## src/rtl/cpu_pkg.sv

```systemverilog
// Shared definitions for the 8-bit processor: ALU opcode encodings and datapath widths.
package cpu_pkg;

  localparam int DATA_W = 8;
  localparam int PC_W   = 32;
  localparam int OFF_W  = 8;

  typedef enum logic [2:0] {
    ALU_FWD = 3'b000,
    ALU_ADD = 3'b001,
    ALU_AND = 3'b010,
    ALU_OR  = 3'b011,
    ALU_SLL = 3'b100,
    ALU_SRL = 3'b101,
    ALU_SRA = 3'b110,
    ALU_ROR = 3'b111
  } alu_op_e;

endpackage

```

## src/rtl/alu_flow_unit_alu_core.sv

```systemverilog
// Combinational 8-bit ALU with ZERO flag. The shifter ops exist only when ALU_SHIFT_EN is defined.
import cpu_pkg::*;

module alu_core #(
  parameter int DATA_W = cpu_pkg::DATA_W
) (
  input  logic [DATA_W-1:0] DATA1,
  input  logic [DATA_W-1:0] DATA2,
  input  logic [2:0]        ALUOP,
  output logic [DATA_W-1:0] RESULT,
  output logic              ZERO
);

`ifdef ALU_SHIFT_EN
  logic [2:0]          shamt;
  logic [2*DATA_W-1:0] rot;
  assign shamt = DATA2[2:0];
  // Rotating the doubled word leaves the wrapped bits in the low half.
  assign rot   = {DATA1, DATA1} >> shamt;
`endif

  always_comb begin
    RESULT = '0;
    case (ALUOP)
      ALU_FWD: RESULT = DATA2;
      ALU_ADD: RESULT = DATA1 + DATA2;
      ALU_AND: RESULT = DATA1 & DATA2;
      ALU_OR:  RESULT = DATA1 | DATA2;
`ifdef ALU_SHIFT_EN
      ALU_SLL: RESULT = DATA1 << shamt;
      ALU_SRL: RESULT = DATA1 >> shamt;
      ALU_SRA: RESULT = DATA_W'($signed(DATA1) >>> shamt);
      ALU_ROR: RESULT = rot[DATA_W-1:0];
`endif
      default: RESULT = '0;
    endcase
  end

  assign ZERO = ~|RESULT;

endmodule

```

## src/rtl/alu_flow_unit.sv

```systemverilog
// Execute stage: ALU, jump/branch select, target adder and PC register (optional shifter: ALU_SHIFT_EN).
import cpu_pkg::*;

module alu_flow_unit #(
  parameter int DATA_W = cpu_pkg::DATA_W,
  parameter int PC_W   = cpu_pkg::PC_W,
  parameter int OFF_W  = cpu_pkg::OFF_W
) (
  input  logic              CLK,
  input  logic              RESET,
  input  logic [DATA_W-1:0] DATA1,
  input  logic [DATA_W-1:0] DATA2,
  input  logic [2:0]        ALUOP,
  input  logic              JUMP,
  input  logic              BRANCH,
  input  logic [OFF_W-1:0]  OFFSET,
  input  logic              STALL,
  output logic [DATA_W-1:0] RESULT,
  output logic              ZERO,
  output logic              FLOW_SEL,
  output logic [PC_W-1:0]   PC,
  output logic [PC_W-1:0]   PC_PLUS4,
  output logic [PC_W-1:0]   TARGET
);

  logic [PC_W-1:0] pc_q;
  logic [PC_W-1:0] pc_d;
  logic [PC_W-1:0] off_ext;

  alu_core #(.DATA_W(DATA_W)) u_alu (
    .DATA1  (DATA1),
    .DATA2  (DATA2),
    .ALUOP  (ALUOP),
    .RESULT (RESULT),
    .ZERO   (ZERO)
  );

  // OFFSET counts instructions, so it is scaled to bytes after sign extension.
  assign off_ext  = {{(PC_W-OFF_W){OFFSET[OFF_W-1]}}, OFFSET};
  assign PC_PLUS4 = pc_q + PC_W'(4);
  assign TARGET   = PC_PLUS4 + (off_ext << 2);
  assign FLOW_SEL = JUMP | (BRANCH & ZERO);

  always_comb begin
    pc_d = pc_q;
    if (!STALL) begin
      pc_d = FLOW_SEL ? TARGET : PC_PLUS4;
    end
  end

  always_ff @(posedge CLK or negedge RESET) begin
    if (!RESET) begin
      pc_q <= '0;
    end else begin
      pc_q <= pc_d;
    end
  end

  assign PC = pc_q;

endmodule

```

## config.mk

```make
export PLATFORM = asap7
export DESIGN_NAME = alu_flow_unit
export DESIGN_NICKNAME = d
export VERILOG_FILES = /design/src/rtl/cpu_pkg.sv /design/src/rtl/alu_flow_unit_alu_core.sv /design/src/rtl/alu_flow_unit.sv
export SDC_FILE = /design/constraint.sdc
export NUM_CORES = 1
export LEC_CHECK = 0
export BUFFER_PORTS_ARGS = -buffer_cell BUFx2_ASAP7_75t_R
export CAP_MARGIN = 20
export CORE_ASPECT_RATIO = 0.6
export CORE_MARGIN = 1.5
export CORE_UTILIZATION = 45
export CORNER = BC
export DETAILED_ROUTE_END_ITERATION = 7
export PLACE_DENSITY = 0.79
export SLEW_MARGIN = 20
export SYNTH_ARGS = -nofsm -noshare
export SYNTH_HDL_FRONTEND = slang
export SYNTH_SLANG_ARGS = --single-unit
```

## constraint.sdc

```tcl
# times in ps, capacitances in fF
create_clock -name CLK -period 810 [get_ports CLK]
set_input_delay 121.5 -clock CLK [delete_from_list [all_inputs] [get_ports CLK]]
set_output_delay 121.5 -clock CLK [all_outputs]
set_load 2 [all_outputs]
```

# --- After elaboration in Yosys (flattened, before gate mapping) ---
# Index checks and enable logic that the tools add are counted.
word_totals:
  output_inout_bits: 106
  reg_bits: 32
classes:
  n_reduce_logical: 3
  eq_ne: 3
  n_bitwise: 4
  n_mux: 2
  n_addsub: 3
op_table:
  columns: ["op", "n"]
  rows:
  - ["$add A32 B3 Y32 const B", 1]
  - ["$add A32 B32 Y32", 1]
  - ["$mux W32", 1]
  - ["$pmux W8 S4", 1]
  - ["$add A8 B8 Y8", 1]
  - ["$and A8 B8 Y8", 1]
  - ["$or A8 B8 Y8", 1]
  - ["$reduce_or A8 Y1", 1]
  - ["$eq A3 B2 Y1 const B", 2]
  - ["$eq A3 B1 Y1 const B", 1]
  - ["$logic_not A3 Y1", 1]
  - ["$and A1 B1 Y1", 1]
  - ["$logic_not A1 Y1", 1]
  - ["$or A1 B1 Y1", 1]

# --- Longest topological paths before layout ---
logic_depth:
  word_depth: 7
  depth_mapped: 17
  mapped_depth_nobuf: 16

# --- Cells and area by module ---
# A second synthesis with hierarchy kept.
hier_totals:
  cells_unflattened: 778
  hier_area_um2: 90.265
by_module_without_submodules:
  columns: ["mod", "seq_area_each_um2", "cells_each", "area_each_um2", "n_inst"]
  rows:
  - ["alu_flow_unit", 11.372, 658, 78.193, 1]
  - ["alu_core", 0.000, 120, 12.072, 1]

# --- Worst setup path after synthesis ---
# No wires, ideal clock.
synth_path:
  path_kind: "input to output"
  startpoint: "in DATA1[0]"
  endpoint: "out FLOW_SEL"
  t_arrival_ps: 390.4
  stages: 15
  slack_ps: 298.1
  path_cell_list: "NAND2x1 INVx1 FAx1 INVx1 FAx1 AND3x1 OAI21x1 AO21x1 AND3x1 OR4x1 OR4x1 OA21x2 INVx1 BUFx2 BUFx2"
synth_between:
  elab_chain_len: 6
  elab_cells_between_ends: 8
  classes_between: "add/sub (1); mux (1); bitwise (4); reduce/logical (2)"
synth_rtl:
  columns: ["item", "line_no", "source"]
  rows:
  - ["start: declaration", "alu_flow_unit.sv:11", "input logic [DATA_W-1:0] DATA1,"]
  - ["$add A8 B8 Y8", "alu_flow_unit_alu_core.sv:26", "ALU_ADD: RESULT = DATA1 + DATA2;"]
  - ["$pmux W8 S4", "alu_flow_unit_alu_core.sv:24", "case (ALUOP)"]
  - ["named net RESULT[3]", "alu_flow_unit.sv:18", "output logic [DATA_W-1:0] RESULT,"]
  - ["$reduce_or A8 Y1", "alu_flow_unit_alu_core.sv:39", "assign ZERO = ~|RESULT;"]
  - ["$logic_not A1 Y1", "alu_flow_unit_alu_core.sv:39", null]
  - ["$and A1 B1 Y1", "alu_flow_unit.sv:42", "assign FLOW_SEL = JUMP | (BRANCH & ZERO);"]
  - ["$or A1 B1 Y1", "alu_flow_unit.sv:42", null]
  - ["end: declaration", "alu_flow_unit.sv:20", "output logic FLOW_SEL,"]
# The timed path passes the listed nets, and every way through them passes these cells.

# --- Final worst setup path ---
layout_path:
  startpoint: "in OFFSET[7]"
  endpoint: "out TARGET[27]"
layout_between:
  elab_chain_len: 1
layout_rtl:
  columns: ["item", "line_no", "source"]
  rows:
  - ["start: declaration", "alu_flow_unit.sv:16", "input logic [OFF_W-1:0] OFFSET,"]
  - ["$add A32 B32 Y32", "alu_flow_unit.sv:41", "assign TARGET = PC_PLUS4 + (off_ext << 2);"]
  - ["end: declaration", "alu_flow_unit.sv:23", "output logic [PC_W-1:0] TARGET"]
# Every way passes these cells.

==> impl_results.md <==
* Final number of hold-violating endpoints at 0
* Fraction of the yosys area taken by sequential cells at between 10 and 15%
* Most used flip-flop cell after synthesis: DFFASRHQNx1_ASAP7_75t_R
* Die height at around 14 um
* TritonCTS clock tree: done
* Final weighted congestion of routability-driven global placement at between 0.6 and 0.7
* Site row count at 40
* R2R depth at 10
* Worst IR Drop VDD at 2.61 mV
* Number of buffer and inverter instances along the worst setup path at 3
* Total of cells resized after clock tree synthesis at 0
* Final-report setup violation count at 0
* Effective utilization at floorplan at approximately 46%
* Relative slew slack at about a third
* Number of warnings printed during yosys synthesis at 1
* Sequential standard cell area at approximately 11 um^2
* Max Fclk at between 1500 and 2000 MHz
* Run status: finished, final reports clean
* Clk Latency, worst-skew pair at around 43 ps
* Routed length on M2 at between 1000 and 1500 um
* Detail-routed net length per standard cell at ~2.7 um
* Number of DRC violations after detailed-routing iteration 0 at between 200 and 250
* Total of fill cells in the finished design at 1,108
* Synth-to-Final Area Change at 10.3%
* Sum of negative setup slack at 0 ps
* Count of maximum capacitance violations at 0
* Layout Utilization at about half
* Overall overflow remaining after global route at 0
* Most area-consuming cells after synthesis: DFFASRHQNx1_ASAP7_75t_R 13%, XNOR2x2_ASAP7_75t_R 9.4%, AO21x1_ASAP7_75t_R 6.3%, OR3x1_ASAP7_75t_R 5.4%, OA21x2_ASAP7_75t_R 5.1%
* Fraction of final layout cells sized beyond drive strength 1 at between 40% and 50%
* Worst Path Arrival at ~500 ps
* Die Outline Area at between 200 and 300 um^2
* Clk_skew at between 2 and 2.5 ps
* Number of I/O pins at between 100 and 150
* Detailed-router iteration count before antenna repair at 4
* Cell at the root of the clock tree: BUFx4_ASAP7_75t_R
* Final HPWL DP at a little over 2000 um
* Routed M3 length at around 1100 um
* Final Total Pwr at approximately 0.93 mW
* Total number of H-tree levels at 2
* M4 routed wirelength at 501 um
* Count of cells along the worst hold path at 2
* Maximum fanout along the worst path at 34
* Std-Cell Core Area at about 200 um^2
* Antenna Diode Count at 0
* Cts hold-fix bufs at 0
* Number of storage elements in the synthesis netlist at 30
* HP Class: flip-flop to flip-flop
* Share of synthesized flip-flops with an asynchronous set or reset at 100%
* Clk pin slew, worst setup/hold paths at about 18 ps
* Crit path cell chain: BUFx2 > INVx1 > OR4x1 > AND2x2 > AOI22x1 > AND3x1 > AND3x1 > AOI221x1 > NAND3x1 > BUFx2
* Global-route usage over all layers at roughly a tenth
* Area taken by multi-input logic gates at between 70 and 80 um^2
* Via count at between 8,000 and 9,000
* Synth top area share at roughly 13%
* Final worst path period share at approximately 77%
* Total detailed-routing wirelength at 2660 um
* Worst Slack Setup Final at about 190 ps
* Worst-Margin Slew at 213 ps
* Type of the worst setup path: primary input to output port
* Slowest-stage cell, CP: INVx1_ASAP7_75t_R
* Critical Path Source Type: primary input
* Crit. End Element: output port
* Unique masters post-synth at between 40 and 50
* Maximum cell stage delay along the critical path at roughly 110 ps
* Leading area contributor after synthesis: DFFASRHQNx1_ASAP7_75t_R
* Post-Synthesis Cells at ~800
* Final min period at 622 ps
* Leading post-synthesis cells by instance count: 67 x INVx1_ASAP7_75t_R, 65 x AO21x1_ASAP7_75t_R, 56 x BUFx2_ASAP7_75t_R, 56 x OR3x1_ASAP7_75t_R, 53 x XNOR2x2_ASAP7_75t_R
* Power density over the cells at about 9400 mW/mm^2
* Final routed DRC violation total at 0
* Most numerous cell in the Yosys netlist: INVx1_ASAP7_75t_R
* WHS Endpoint: PC[28]
* Cts bufs inserted at 5
* Die X-Extent at 21.3 um
* Largest register FFs at 30
* Register-to-register setup slack at between 300 and 400 ps
* Launch point of the worst hold path: PC[28]
* Beginning of the worst register-to-register path: PC[2]
* Final Net Count at 942
* Largest net degree at the start of global routing at 46
* Per-instance average area after synthesis at 0.113 um^2
* DR vias/cell at about 8.8
* Via count of the first global-routing pass at 7,283
* Post-CTS repair timing setup buffer count at 0
* Wire length of the first global-routing pass at 3940 um
* Cell leakage power at ~59 nW
* Kind of cell adding the most delay to the critical path: buffers and inverters
* Placement-stage worst setup slack at just over 200 ps
* Number of nets still failing antenna checks after routing at 0
* Number of input and output port buffers inserted at around 130
* Setup repair after global routing missed its margin: false
* Required arrival time at the worst endpoint at between 600 and 700 ps
* Clock Tree Buf Depth at 2
* Fin. max-slew vios at 0
* Worst reg2reg endpoint: PC[31]
* Clock sink count at 30
* Synthesized area at 90.2 um^2
[metal layers]
layer	part of all wire, %	up-vias	GRT usage, %
M7	0	-	0
M6	0	0	0
M5	3.3	4	2.19
M4	19	111	5.15
M3	40	905	16.6
M2	38	4599	26.8
M1	-	3057	-
[worst register-to-register path, stage delays in order, from the launching register on]
cell and delay (ps):
DFFASRHQNx1_ASAP7_75t_R 68, OR5x1_ASAP7_75t_R 62, OR4x1_ASAP7_75t_R 77, OR2x2_ASAP7_75t_R 47, AO22x1_ASAP7_75t_R 33, OR3x1_ASAP7_75t_R 31, OR5x1_ASAP7_75t_R 37, NAND2x1_ASAP7_75t_R 13
AND3x1_ASAP7_75t_R 24, AO211x2_ASAP7_75t_R 22, OA211x2_ASAP7_75t_R 21
[through the flow]
| stage | instance area, um^2 | std cells | hold slack, ps |
|---|---|---|---|
| floorplan | 91.6 | 833 | 50.3 |
| global placement | 98.6 | 980 | 54.5 |
| detailed placement | 98.6 | 980 | 54.2 |
| CTS | 99.4 | 988 | 54.9 |
| global route | 99.4 | 988 | 56.7 |
| finish | 99.4 | 988 | 55.3 |
[layout by cell type, fill, tap and decap left out, types with 4 or more instances in the layout]
cell type and count:
BUFx2_ASAP7_75t_R 131, INVx1_ASAP7_75t_R 67, AO21x1_ASAP7_75t_R 65, OR3x1_ASAP7_75t_R 56, XNOR2x2_ASAP7_75t_R 53, NAND2x1_ASAP7_75t_R 49
OA21x2_ASAP7_75t_R 45, AND2x2_ASAP7_75t_R 43, AND3x1_ASAP7_75t_R 37, OR4x1_ASAP7_75t_R 32, DFFASRHQNx1_ASAP7_75t_R 30, TIEHIx1_ASAP7_75t_R 30
OR2x2_ASAP7_75t_R 28, NOR2x1_ASAP7_75t_R 27, OAI21x1_ASAP7_75t_R 21, OA211x2_ASAP7_75t_R 21, AO221x1_ASAP7_75t_R 18, AND4x1_ASAP7_75t_R 18
AOI21x1_ASAP7_75t_R 15, AO22x1_ASAP7_75t_R 12, AND5x1_ASAP7_75t_R 9, AOI211x1_ASAP7_75t_R 8, AO32x1_ASAP7_75t_R 7, AOI22x1_ASAP7_75t_R 7
NOR3x1_ASAP7_75t_R 6, XOR2x2_ASAP7_75t_R 6, NAND3x1_ASAP7_75t_R 6, TIELOx1_ASAP7_75t_R 6, OR5x1_ASAP7_75t_R 5, OA31x2_ASAP7_75t_R 5
BUFx4_ASAP7_75t_R 5, MAJx2_ASAP7_75t_R 4, OA22x2_ASAP7_75t_R 4, AO211x2_ASAP7_75t_R 4
[final cells by class]
class	count	share of cell area, %
clock buffer	6	0.689
clock inverter	2	0.147
inverter	68	3.01
multi-input combinational	632	70.9
sequential	30	11.4
tap	80	2.35
tie	36	1.58
timing repair buffer	134	9.87
[how the worst max path moves through the flow]
stage	startpoint	to	slack, ps	depth (start not counted)
after floorplan	DATA1[0]	FLOW_SEL	298	15
after global placement	OFFSET[7]	TARGET[27]	211	10
after detailed placement	OFFSET[7]	TARGET[27]	205	10
after CTS	OFFSET[7]	TARGET[27]	204	10
after global routing	OFFSET[7]	TARGET[27]	184	10
final	OFFSET[7]	TARGET[27]	188	10
[kinds of logic after synthesis]
family          after synthesis  synth area share, %
simple gates                319                 33.4
xor+xnor                     62                 11.1
flops                        30                 12.6
fa+ha+maj                     7                 1.26
buf+inv                     135                 9.07
other cells                   2               0.0970
compound gates              244                 32.5
[power breakdown]
| group | switching, mW | internal, mW |
|---|---|---|
| registers | 0.0550 | 0.0884 |
| logic | 0.377 | 0.369 |
| clock network | 0.0242 | 0.0216 |
| total | 0.456 | 0.479 |
Note: power is estimated with default switching activity, not from simulation.
